==> src/rtl/spi_pkg.sv <==
// Shared definitions for the SPI stash block: byte width and stash FSM states.
package spi_pkg;

  localparam int unsigned BYTE_W = 8;

  typedef enum logic {
    ST_IDLE = 1'b0,
    ST_RUN  = 1'b1
  } state_t;

endpackage

==> src/rtl/spi_clk_div.sv <==
// Free-running divider producing a one-cycle SCLK_PULSE strobe every CLK_DIV clocks.
module spi_clk_div #(
  parameter int unsigned CLK_DIV = 4
) (
  input  logic CTRL_CLK,
  input  logic NRST,
  output logic SCLK_PULSE
);

  localparam int unsigned CW = (CLK_DIV > 2) ? $clog2(CLK_DIV) : 1;
  localparam logic [CW-1:0] CNT_LAST = CW'(CLK_DIV - 1);
  localparam logic [CW-1:0] CNT_PRE  = CW'(CLK_DIV - 2);

  logic [CW-1:0] cnt;

  // Strobe is registered, so it is raised one count early to land on CNT_LAST.
  always_ff @(posedge CTRL_CLK) begin
    if (!NRST) begin
      cnt        <= '0;
      SCLK_PULSE <= 1'b0;
    end else begin
      cnt        <= (cnt == CNT_LAST) ? '0 : cnt + CW'(1);
      SCLK_PULSE <= (cnt == CNT_PRE);
    end
  end

endmodule

==> src/rtl/spi_stash.sv <==
// TX/RX byte stash sequencing one SPI master transfer and capturing returned bytes.
module spi_stash
  import spi_pkg::*;
#(
  parameter int unsigned DEPTH   = 16,
  parameter int unsigned AW      = 4,
  parameter int unsigned CLK_DIV = 4
) (
  input  logic              CTRL_CLK,
  input  logic              NRST,
  input  logic              WR_EN,
  input  logic [AW-1:0]     WR_ADDR,
  input  logic [BYTE_W-1:0] WR_DATA,
  input  logic [AW-1:0]     RD_ADDR,
  output logic [BYTE_W-1:0] RD_DATA,
  input  logic              START,
  input  logic [AW:0]       LEN,
  input  logic              ABORT,
  output logic              BUSY,
  output logic              DONE,
  output logic [AW:0]       RX_COUNT,
  output logic              SCLK_PULSE,
  output logic              XFER_N,
  output logic [BYTE_W-1:0] MOSI_data,
  input  logic [BYTE_W-1:0] MISO_data,
  input  logic [BYTE_W-1:0] stash_ptr
);

  localparam int unsigned CW = AW + 1;
  localparam logic [CW-1:0] DEPTH_C = CW'(DEPTH);

  state_t            state;
  state_t            state_nxt;
  logic [BYTE_W-1:0] tx_mem [DEPTH];
  logic [BYTE_W-1:0] rx_mem [DEPTH];
  logic [BYTE_W-1:0] ptr_q;
  logic [CW-1:0]     len_q;
  logic [CW-1:0]     cnt_inc_c;
  logic              byte_evt_c;
  logic              accept_c;
  logic              store_c;
  logic              finish_c;

  // Any change of the master's byte counter, including 255->0, marks a finished byte.
  assign byte_evt_c = (stash_ptr != ptr_q);
  assign cnt_inc_c  = RX_COUNT + CW'(1);

  always_ff @(posedge CTRL_CLK) begin
    if (!NRST) state <= ST_IDLE;
    else       state <= state_nxt;
  end

  always_comb begin
    state_nxt = state;
    accept_c  = 1'b0;
    store_c   = 1'b0;
    finish_c  = 1'b0;
    case (state)
      ST_IDLE: begin
        if (START && !ABORT && (LEN != '0)) begin
          accept_c  = 1'b1;
          state_nxt = ST_RUN;
        end
      end
      ST_RUN: begin
        store_c = byte_evt_c;
        if (ABORT) begin
          state_nxt = ST_IDLE;
        end else if (byte_evt_c && (cnt_inc_c == len_q)) begin
          finish_c  = 1'b1;
          state_nxt = ST_IDLE;
        end
      end
    endcase
  end

  always_ff @(posedge CTRL_CLK) begin
    if (!NRST) begin
      ptr_q     <= stash_ptr;
      BUSY      <= 1'b0;
      DONE      <= 1'b0;
      XFER_N    <= 1'b1;
      MOSI_data <= '0;
      RX_COUNT  <= '0;
      RD_DATA   <= '0;
      len_q     <= '0;
    end else begin
      ptr_q   <= stash_ptr;
      DONE    <= finish_c;
      RD_DATA <= rx_mem[RD_ADDR];
      if (accept_c) begin
        RX_COUNT  <= '0;
        MOSI_data <= tx_mem[AW'(0)];
        XFER_N    <= 1'b0;
        BUSY      <= 1'b1;
        len_q     <= (LEN > DEPTH_C) ? DEPTH_C : LEN;
      end else if (state == ST_RUN) begin
        if (store_c) begin
          RX_COUNT  <= cnt_inc_c;
          MOSI_data <= tx_mem[cnt_inc_c[AW-1:0]];
        end
        if (ABORT || finish_c) begin
          XFER_N <= 1'b1;
          BUSY   <= 1'b0;
        end
      end
    end
  end

  // Stash arrays carry no reset; the TX side is frozen while a transfer runs.
  always_ff @(posedge CTRL_CLK) begin
    if (NRST && WR_EN && (state == ST_IDLE)) tx_mem[WR_ADDR] <= WR_DATA;
    if (NRST && store_c) rx_mem[RX_COUNT[AW-1:0]] <= MISO_data;
  end

  spi_clk_div #(
    .CLK_DIV(CLK_DIV)
  ) u_clk_div (
    .CTRL_CLK  (CTRL_CLK),
    .NRST      (NRST),
    .SCLK_PULSE(SCLK_PULSE)
  );

endmodule
==> config.mk <==
export PLATFORM = asap7
export DESIGN_NAME = spi_stash
export DESIGN_NICKNAME = d
export VERILOG_FILES = /design/src/rtl/spi_pkg.sv /design/src/rtl/spi_clk_div.sv /design/src/rtl/spi_stash.sv
export SDC_FILE = /design/constraint.sdc
export NUM_CORES = 1
export LEC_CHECK = 0
export BUFFER_PORTS_ARGS = -buffer_cell BUFx2_ASAP7_75t_R
export CAP_MARGIN = 20
export CELL_PAD_IN_SITES_DETAIL_PLACEMENT = 0
export CELL_PAD_IN_SITES_GLOBAL_PLACEMENT = 1
export CORE_UTILIZATION = 48
export CORNER = BC
export DETAILED_ROUTE_END_ITERATION = 7
export PLACE_DENSITY = 0.79
export SETUP_SLACK_MARGIN = 5.0
export SLEW_MARGIN = 0
export SYNTH_ARGS = -nofsm -noshare
export SYNTH_HDL_FRONTEND = slang
export SYNTH_HIERARCHICAL = 1
export SYNTH_MINIMUM_KEEP_SIZE = 0
export SYNTH_SLANG_ARGS = --single-unit
==> constraint.sdc <==
# times in ps, capacitances in fF
create_clock -name CTRL_CLK -period 500 [get_ports CTRL_CLK]
set_input_delay 100 -clock CTRL_CLK [delete_from_list [all_inputs] [get_ports CTRL_CLK]]
set_output_delay 100 -clock CTRL_CLK [all_outputs]
set_load 1 [all_outputs]
==> results of run 1 <==
-- layout make-up --
type,instances,area share (%)
multi-input cells,984,45.8
clock inverters,2,0.0686
well taps,152,2.09
clock buffers,62,3.93
repair buffers,71,2.53
inverters,232,4.81
flip-flops and latches,297,40.8
-- worst paths after layout --
| path | start | to |
|---|---|---|
| max | RX_COUNT[0] | RX_COUNT[0] |
| min | stash_ptr[4] | ptr_q[4] |
| max reg2reg | RX_COUNT[1] | rx_mem[2][2] |
| min reg2reg | tx_mem[7][4] | tx_mem[7][4] |
-- through the flow --
step | power [mW] | instance area [sq um] | util [%] | hold slack, ps
6_report | 2.28 | 212 | 50.0 | 28.0
5_1_grt | 2.34 | 212 | 50.0 | 21.3
4_1_cts | 2.29 | 212 | 50.0 | 24.5
3_5_place_dp | 1.58 | 204 | 48.0 | 44.5
3_3_place_gp | 1.58 | 204 | 48.0 | 44.3
2_1_floorplan | 1.53 | 207 | - | 43.4
-- registers in the layout, summed over array words and instances, names as in the netlist, 2 cells and up --
signal	count
tx_mem	128
rx_mem	128
RD_DATA	8
ptr_q	8
u_clk_div/cnt	2
MOSI_data	8
RX_COUNT	5
len_q	5
-- logic make-up after synthesis --
family | synth area share, %
AO/OA/AOI/OAI | 23.9
XOR/XNOR | 1.32
buffers and inverters | 11.1
flip-flops | 41.9
AND/OR/NAND/NOR | 21.8
-- power by group --
group,internal [mW],leakage (nW),switching (mW),total [mW]
combinational,0.229,85.4,0.173,0.402
clock,0.401,6.88,0.323,0.724
sequential,1.08,45.6,0.0763,1.16
total,1.71,138,0.573,2.28
-- layout by cell type, fill, tap and decap left out, types with 3 or more instances in the layout --
cell type / instances
INVx2: 3
INVx3: 3
DFFHQNx1: 296
NAND2x2: 9
OR2x2: 4
AND3x1: 146
OA211x2: 126
OAI21x1: 9
BUFx8: 32
OA33x2: 13
AND2x4: 3
AO32x1: 27
AND5x1: 3
OR3x1: 44
AND4x1: 9
NOR2x1: 62
BUFx4: 5
BUFx4f: 6
AO21x1: 106
AND2x2: 15
BUFx3: 4
OA21x2: 87
XNOR2x1: 10
NAND2x1: 197
BUFx2: 83
XNOR2x2: 3
INVx1: 228
AO21x2: 90
AOI21x1: 8
-- metal layers --
layer / wire, microns / vias up
M1: - / 5454
M2: 1780 / 7632
M3: 2180 / 618
M4: 293 / 102
M5: 96 / 0
M6: 0 / 0
M7: 0 / -
==> flow_metrics.tcl, run 1 <==
set metrics [dict create \
    area_growth_pct 2.71 \
    arrival_ps 246 \
    use_m2_pct 24.1 \
    slowest_stage "DFFHQNx1" \
    p_per_area_mw_per_mm2 10700 \
    yosys_warnings 33 \
    p_leak_nw 138 \
    grt_max_degree 94 \
    final_nets 1664 \
    synth_area_sq_um 207 \
    hold_violations 0 \
    slew_headroom_pct 45.4 \
    grt_most_used_layer "M2" \
    cts_tree "done" \
    fp.dieW_microns 22.8 \
    grt_pass1_vias 12261 \
    cts_buffers 36 \
    vias 13806 \
    core-area_sq_um 424 \
    multi_input_area_sq_um 97.2 \
    critical_path_class "reg -> out" \
    async_flop_share_pct 0 \
    first_pass_iters 4 \
    start_util_pct 48.7 \
    ff_latch_area_sq_um 86.6 \
    grt_pass1_wl_mm 6.67 \
    drtAntennaViolNets 0 \
    worst_pin_slew_ps 175 \
    synth.most_common_cell "DFFHQNx1" \
    clk_path_buf_depth 3 \
    timing.setup.tns_ps 0 \
    dp.cells 1736 \
    setup_viol_count_final 0 \
    antenna_cells 0 \
    synth_seq_cells 297 \
    clock_skew_ps 6.33 \
    critical_path.top_delay_family "buffers and inverters" \
    crit_buf_inv 3 \
    synth.avg_cell_area_sq_um 0.126 \
    drt-wirelength-per-cell_microns 2.42 \
    reg2reg_depth 5 \
    gp_congestion 0.557 \
    start_kind "register" \
    ir_worst_vdd_mv 3.06 \
    drc 0 \
    clk_latency_ps 74 \
    avgViaCountPerCell 7.67 \
    fmax_ghz 2.89 \
    synth.distinct_cells 39 \
    row_count 76 \
    cts_resized 0 \
    r2r_slack_ps 193 \
    hold_buffers 0 \
    use_m3_pct 20.9 \
    cts_post_setup_buffers_inserted 0 \
    fin_crit_sh_pct 69.3 \
    grt_setup_unrepaired "false" \
    finalWorstSetupSlack_ps 154 \
    port_buffers 66 \
    numClockSinks 297 \
    grt_use_total_pct 10.1 \
    yosysTopAreaCellShare_pct 41.9 \
    critPathCaptureType "primary output" \
    dp_hpwl_mm 2.77 \
    dp_slack_ps 152 \
    die_y_microns 22.8 \
    synthTopCellsByArea "DFFHQNx1 42%, NAND2x1 8.3%, OA211x2 7.1%" \
    use_m4_pct 2.20 \
    wl_mm 4.35 \
    num_io_pins 67 \
    synth_common_cells "297 x DFFHQNx1, 228 x INVx1, 197 x NAND2x1" \
    seq_area_frac_synth_pct 41.9 \
    fillers 2212 \
    critPathMaxFanout 36 \
    grt_overflow 0 \
    root_buffer "BUFx4" \
    path_cells "INVx1 > BUFx3 > BUFx2" \
    required_ps 400 \
    slew_viol_final 0 \
    syn_nets 1684 \
    design.die.area_sq_um 518 \
    whs_path_depth 1 \
    status "completed" \
    maxCapViolations 0 \
    path_depth 3 \
    htree_levels 2 \
    cpPeakStageDelay_ps 76 \
    clk_pin_slew_ps 12 \
    drtIter0Drc 379 \
    hp-class "in -> reg" \
    post-route-min-period_ps 346 \
    synth_top_area_cell "DFFHQNx1" \
    drive_gt1_share_pct 30.0 \
    synthFlopType "DFFHQNx1" \
    fin_cells 1800 \
    syn_inst 1642 \
]
No activity file was read; power rests on OpenSTA's default activity.
==> inputs of run 2 (changes only) <==
- CORE_UTILIZATION: 48 -> 45
- PLACE_DENSITY: 0.79 -> 0.78
- clock period: 500 -> 305 ps (I/O delays scaled with it)
==> run 2 against run 1 <==
Against the previous run:
- first-iteration DRC count grew 11%
- via count rose by 0.51%
- hold slack got worse by 23 ps
- sequential power rose by 63%
- wire length decreased by 0.25%
- cell count rose by 0.11%
- clock skew grew 1.0 ps
- register-to-register slack worse by 140 ps
- design area increased by 0.61%
- critical path depth unchanged
- global-route usage decreased by 0.88 points
==> flow_metrics.tcl, run 2 (synthesis gave the netlist of run 1 again) <==
set metrics [dict create \
    p_leak_nw 141 \
    critical_path.top_delay_family "buffers and inverters" \
    grt_setup_unrepaired "false" \
    intPower_mw 2.75 \
    crit_buf_inv 3 \
    cpPeakStageDelay_ps 68 \
    timing.setup.tns_ps 0 \
    hold_path_end "ptr_q[6]" \
    arrival_ps 221 \
    gp_congestion 0.563 \
    die_y_microns 23.4 \
    required_ps 244 \
    worstHoldStart "stash_ptr[6]" \
    setup_viol_count_final 0 \
    area_growth_pct 3.33 \
    clk_path_buf_depth 3 \
    layout_common_cells "295 x DFFHQNx1, 228 x INVx1, 197 x NAND2x1, 146 x AND3x1, 126 x OA211x2" \
    critPathMaxFanout 36 \
    reg2reg_depth 5 \
    avgViaCountPerCell 7.70 \
    hold_violations 0 \
    cts_tree "done" \
    fin_util_pct 46.8 \
    final_common_cell "DFFHQNx1" \
    port_buffers 66 \
    r2r_slack_ps 48 \
    hp-class "in -> reg" \
    worst_pin_slew_ps 140 \
    row_count 79 \
    clock_skew_ps 7.35 \
    slowest_stage "DFFHQNx2" \
    drive_gt1_share_pct 29.9 \
    r2r_end "rx_mem[2][4]" \
    path_depth 3 \
    clk_pin_slew_ps 20 \
    wl_m3_mm 2.21 \
    first_pass_iters 4 \
    grt_use_total_pct 9.23 \
    cts_post_setup_buffers_inserted 0 \
    wl_m2_mm 1.73 \
    p_sw_mw 0.928 \
    rr_startpoint "RX_COUNT[1]" \
    seqPwrFrac_pct 51.3 \
    root_buffer "BUFx8" \
    ir_worst_vdd_mv 9.51 \
    p_per_area_mw_per_mm2 17200 \
    cts_buffers 17 \
    fmax_ghz 3.54 \
    grt_overflow 0 \
    sw_frac_of_total_pct 25.2 \
    dp_hpwl_mm 2.87 \
    start_kind "register" \
    core-area_sq_um 456 \
    grt_pass1_vias 12145 \
    drt-wirelength-per-cell_microns 2.41 \
    vias 13876 \
    path_cells "INVx1 > BUFx3 > BUFx2" \
    status "completed" \
    wl_mm 4.34 \
    slew_viol_final 0 \
    fin_crit_sh_pct 92.6 \
    clk_latency_ps 67 \
    start_util_pct 45.3 \
    post-route-min-period_ps 282 \
    slew_headroom_pct 56.3 \
    grt_pass1_wl_mm 6.61 \
    htree_levels 1 \
    maxCapViolations 0 \
    numClockSinks 297 \
    critical_path_class "reg -> out" \
    grt_max_degree 37 \
    critPathCaptureType "primary output" \
    drtIter0Drc 422 \
    whs_path_depth 2 \
    clockPowerShare_pct 30.8 \
    final_nets 1676 \
    design.die.area_sq_um 549 \
    fp.dieW_microns 23.4 \
    antenna_cells 0 \
    power_frac_comb_pct 18.0 \
    drtAntennaViolNets 0 \
    wl_m4_microns 306 \
    num_io_pins 67 \
    drc 0 \
]
run 2: area by class of cell:
| type | count | area, sq um |
|---|---|---|
| multi-input combinational | 984 | 97.2 |
| clock buffer | 27 | 6.72 |
| sequential | 297 | 86.6 |
| clock inverter | 2 | 0.175 |
| timing repair buffer | 102 | 8.09 |
| fill | 2304 | 242 |
| tap | 158 | 4.61 |
| inverter | 232 | 10.2 |
run 2: worst max-delay path by stage:
stage	from	to	slack (ps)
final	RX_COUNT[0]	RX_COUNT[0]	23
after global routing	RX_COUNT[0]	RX_COUNT[0]	14
after CTS	RX_COUNT[0]	RX_COUNT[0]	9
after detailed placement	stash_ptr[0]	rx_mem[2][1]	22
after global placement	stash_ptr[0]	rx_mem[2][6]	24
after floorplan	stash_ptr[1]	rx_mem[0][0]	89
run 2: power groups by stage:
stage                     clock (mW)  combinational (mW)  sequential (mW)
after floorplan                    0               0.589             1.92
after global placement             0               0.652             1.94
after detailed placement           0               0.656             1.94
after CTS                       1.14               0.662             1.89
after global routing            1.18               0.693             1.90
final                           1.13               0.662             1.89
run 2: what timing repair did:
| item | CTS | global route |
|---|---|---|
| endpoints found under the hold margin | 8 | 0 |
| gates resized for setup | 0 | 1 |
| endpoints found under the setup margin | 0 | 1 |
| hold buffers | 8 | 0 |
run 2: worst register-to-register path, stage by stage (launching register included):
cell	delay, ps
DFFHQNx3	68
INVx2	21
AND2x2	20
OA211x2	60
NAND2x1	53
AO21x2	24
run 2: stage by stage:
step	power (mW)	setup slack [ps]	instance area, sq um	instances	hold slack [ps]
floorplan	2.51	88.8	207	1642	43.4
global placement	2.59	24.2	206	1765	44.3
detailed placement	2.59	22.0	206	1765	44.5
CTS	3.70	9.30	214	1802	5.01
global route	3.77	14.0	214	1802	2.25
finish	3.68	22.6	214	1802	5.03
run 2: layer usage:
| metal | share of wire [%] | track usage, % |
|---|---|---|
| M7 | 0 | 0 |
| M6 | 0 | 0 |
| M5 | 2.0 | 1.38 |
| M4 | 7.1 | 1.33 |
| M3 | 51 | 19.9 |
| M2 | 40 | 22.0 |
==> inputs of run 3 (changes only) <==
- ABC_AREA: default -> 1
==> run 3 against run 2 <==
Against the previous run:
- worst setup slack gained 34 ps
- largest cell class unchanged
- critical path type is now reg -> reg
- die area decreased by 2.5%
- sequential power is 3% lower
- critical endpoint is now rx_mem[13][7]
- wire length is 6.7% lower
- largest power group unchanged
- clock power hardly changed
- via count decreased by 5.3%
- total power down 2.5%
==> flow_metrics.tcl, run 3 <==
set metrics [dict create \
    synth_area_sq_um 201 \
    wl_m3_mm 1.93 \
    synth.most_common_cell "DFFHQNx1" \
    wl_mm 4.05 \
    wl_m4_microns 276 \
    maxCapViolations 0 \
    clk_path_buf_depth 3 \
    fillers 2326 \
    grt_pass1_wl_mm 6.32 \
    layout_common_cells "297 x DFFHQNx1, 278 x AO21x1, 233 x INVx1, 195 x NOR2x1, 151 x OA21x2" \
    arrival_ps 310 \
    numClockSinks 297 \
    syn_inst 1604 \
    slew_viol_final 0 \
    ir_worst_vdd_mv 5.92 \
    placed_area_sq_um 205 \
    antenna_cells 0 \
    dp_hpwl_mm 2.67 \
    hp-class "in -> reg" \
    synth_common_cells "297 x DFFHQNx1, 278 x AO21x1, 233 x INVx1" \
    synth.distinct_cells 29 \
    drive_gt1_share_pct 22.5 \
    async_flop_share_pct 0 \
    drtIter0Drc 263 \
    timing.setup.tns_ps 0 \
    cts_buffers 36 \
    worst_pin_slew_ps 140 \
    port_buffers 66 \
    start_kind "register" \
    cts_tree "done" \
    slew_headroom_pct 56.3 \
    root_buffer "BUFx4" \
    multi_input_area_sq_um 96.4 \
    drt-wirelength-per-cell_microns 2.20 \
    final_common_cell "DFFHQNx1" \
    grt_pass1_vias 12098 \
    synth_seq_cells 297 \
    clk_pin_slew_ps 12 \
    fin_crit_sh_pct 81.5 \
    p_per_area_mw_per_mm2 16700 \
    design.die.area_sq_um 536 \
    grt_setup_unrepaired "false" \
    setup_viol_count_final 0 \
    vias 13145 \
    clock_skew_ps 5.23 \
    path_cells "INVx1 > NOR2x1 > AND3x2 > NAND2x2 > NAND2x1 > OA21x2" \
    fp.dieW_microns 23.1 \
    cts_post_setup_buffers_inserted 0 \
    power.total_mw 3.59 \
    htree_levels 2 \
    avgViaCountPerCell 7.14 \
    core-area_sq_um 445 \
    cpPeakStageDelay_ps 58 \
    clk_latency_ps 73 \
    yosys_warnings 33 \
    die_y_microns 23.1 \
    ff_latch_area_sq_um 86.6 \
    critical_path_class "reg -> reg" \
    r2r_slack_ps 56 \
    grt_max_degree 65 \
    synth_top_area_cell "DFFHQNx1" \
    synth.avg_cell_area_sq_um 0.125 \
    yosysTopAreaCellShare_pct 43.1 \
    critPathMaxFanout 16 \
    area_growth_pct 6.87 \
    post-route-min-period_ps 249 \
    seq_area_frac_synth_pct 43.1 \
    slowest_stage "DFFHQNx1" \
    grt_overflow 0 \
    start_util_pct 45.2 \
    first_pass_iters 2 \
    drc 0 \
    wl_m2_mm 1.74 \
    hold_violations 0 \
    synthTopCellsByArea "DFFHQNx1 43%, AO21x1 12%, NOR2x1 8.5%" \
    gp_congestion 0.554 \
    critPathCaptureType "register" \
    required_ps 367 \
    drtAntennaViolNets 0 \
    syn_nets 1646 \
    grt_use_total_pct 9.20 \
    row_count 78 \
    final_nets 1707 \
    stdcell_area_sq_um 215 \
    p_leak_nw 129 \
    fmax_ghz 4.02 \
    status "completed" \
    synthFlopType "DFFHQNx1" \
    num_io_pins 67 \
]
run 3: cell count changes after synthesis, moves of 13 or more:
cell     delta
OA21x2     +64
AO22x1     +65
OR3x1      -44
AND3x1    -139
OA33x2     -13
AO32x1     -23
AO21x1    +172
XOR2x2     +13
NOR2x1    +133
OA211x2   -126
AOI21x1    +28
AO21x2     -90
OAI21x1    +40
NAND2x1    -66
run 3: cell families after synthesis:
logic type	Yosys count	share of synthesized area, %
XOR/XNOR	23	1.84
flip-flops	297	43.1
AO/OA/AOI/OAI	591	29.7
buffers and inverters	330	9.01
AND/OR/NAND/NOR	363	16.4
run 3: metrics by stage:
step	cells	util, %	hold WS, ps	worst slack [ps]
2_1_floorplan	1604	-	40.8	76.4
3_3_place_gp	1754	46.1	42.8	49.8
3_5_place_dp	1754	46.1	42.9	48.4
4_1_cts	1841	48.3	1.52	56.0
5_1_grt	1842	48.3	3.65	42.8
6_report	1842	48.3	10.0	56.4
run 3: area by class of cell:
type	count	area share (%)
multi-input combinational	977	44.8
sequential	297	40.3
inverter	237	4.87
timing repair buffer	116	4.19
clock buffer	56	3.59
tap	156	2.12
clock inverter	3	0.102
run 3: what timing repair did:
item,4_1_cts,5_1_grt
hold endpoints to repair,20,1
hold buffers,28,1
gates resized for setup,0,0
setup endpoints to repair,0,0
run 3: path summary, 6_finish.rpt:
check	startpoint	to	cells after the start
worst max-delay path	RX_COUNT[1]	rx_mem[13][7]	6
worst min-delay path	ABORT	DONE	3
worst min register to register	u_clk_div/cnt[1]	u_clk_div/SCLK_PULSE	1
worst max register to register	RX_COUNT[1]	rx_mem[13][7]	6
run 3: where the power goes:
part / internal (mW) / switching [mW]
logic: 0.297 / 0.324
registers: 1.77 / 0.0664
clock network: 0.613 / 0.522
run 3: layer usage:
metal | vias up | global-route usage, % | part of all wire, %
M3 | 528 | 18.2 | 48
M7 | - | 0 | 0
M2 | 7205 | 22.7 | 43
M5 | 0 | 1.88 | 2.6
M1 | 5311 | - | -
M6 | 0 | 0 | 0
M4 | 101 | 2.11 | 6.8
run 3: critical path, delay by kind of cell, from the launching register on:
kind            cells  cell delay, ps
compound gates      1              17
buf+inv             1              22
flops               1              58
simple gates        4             132
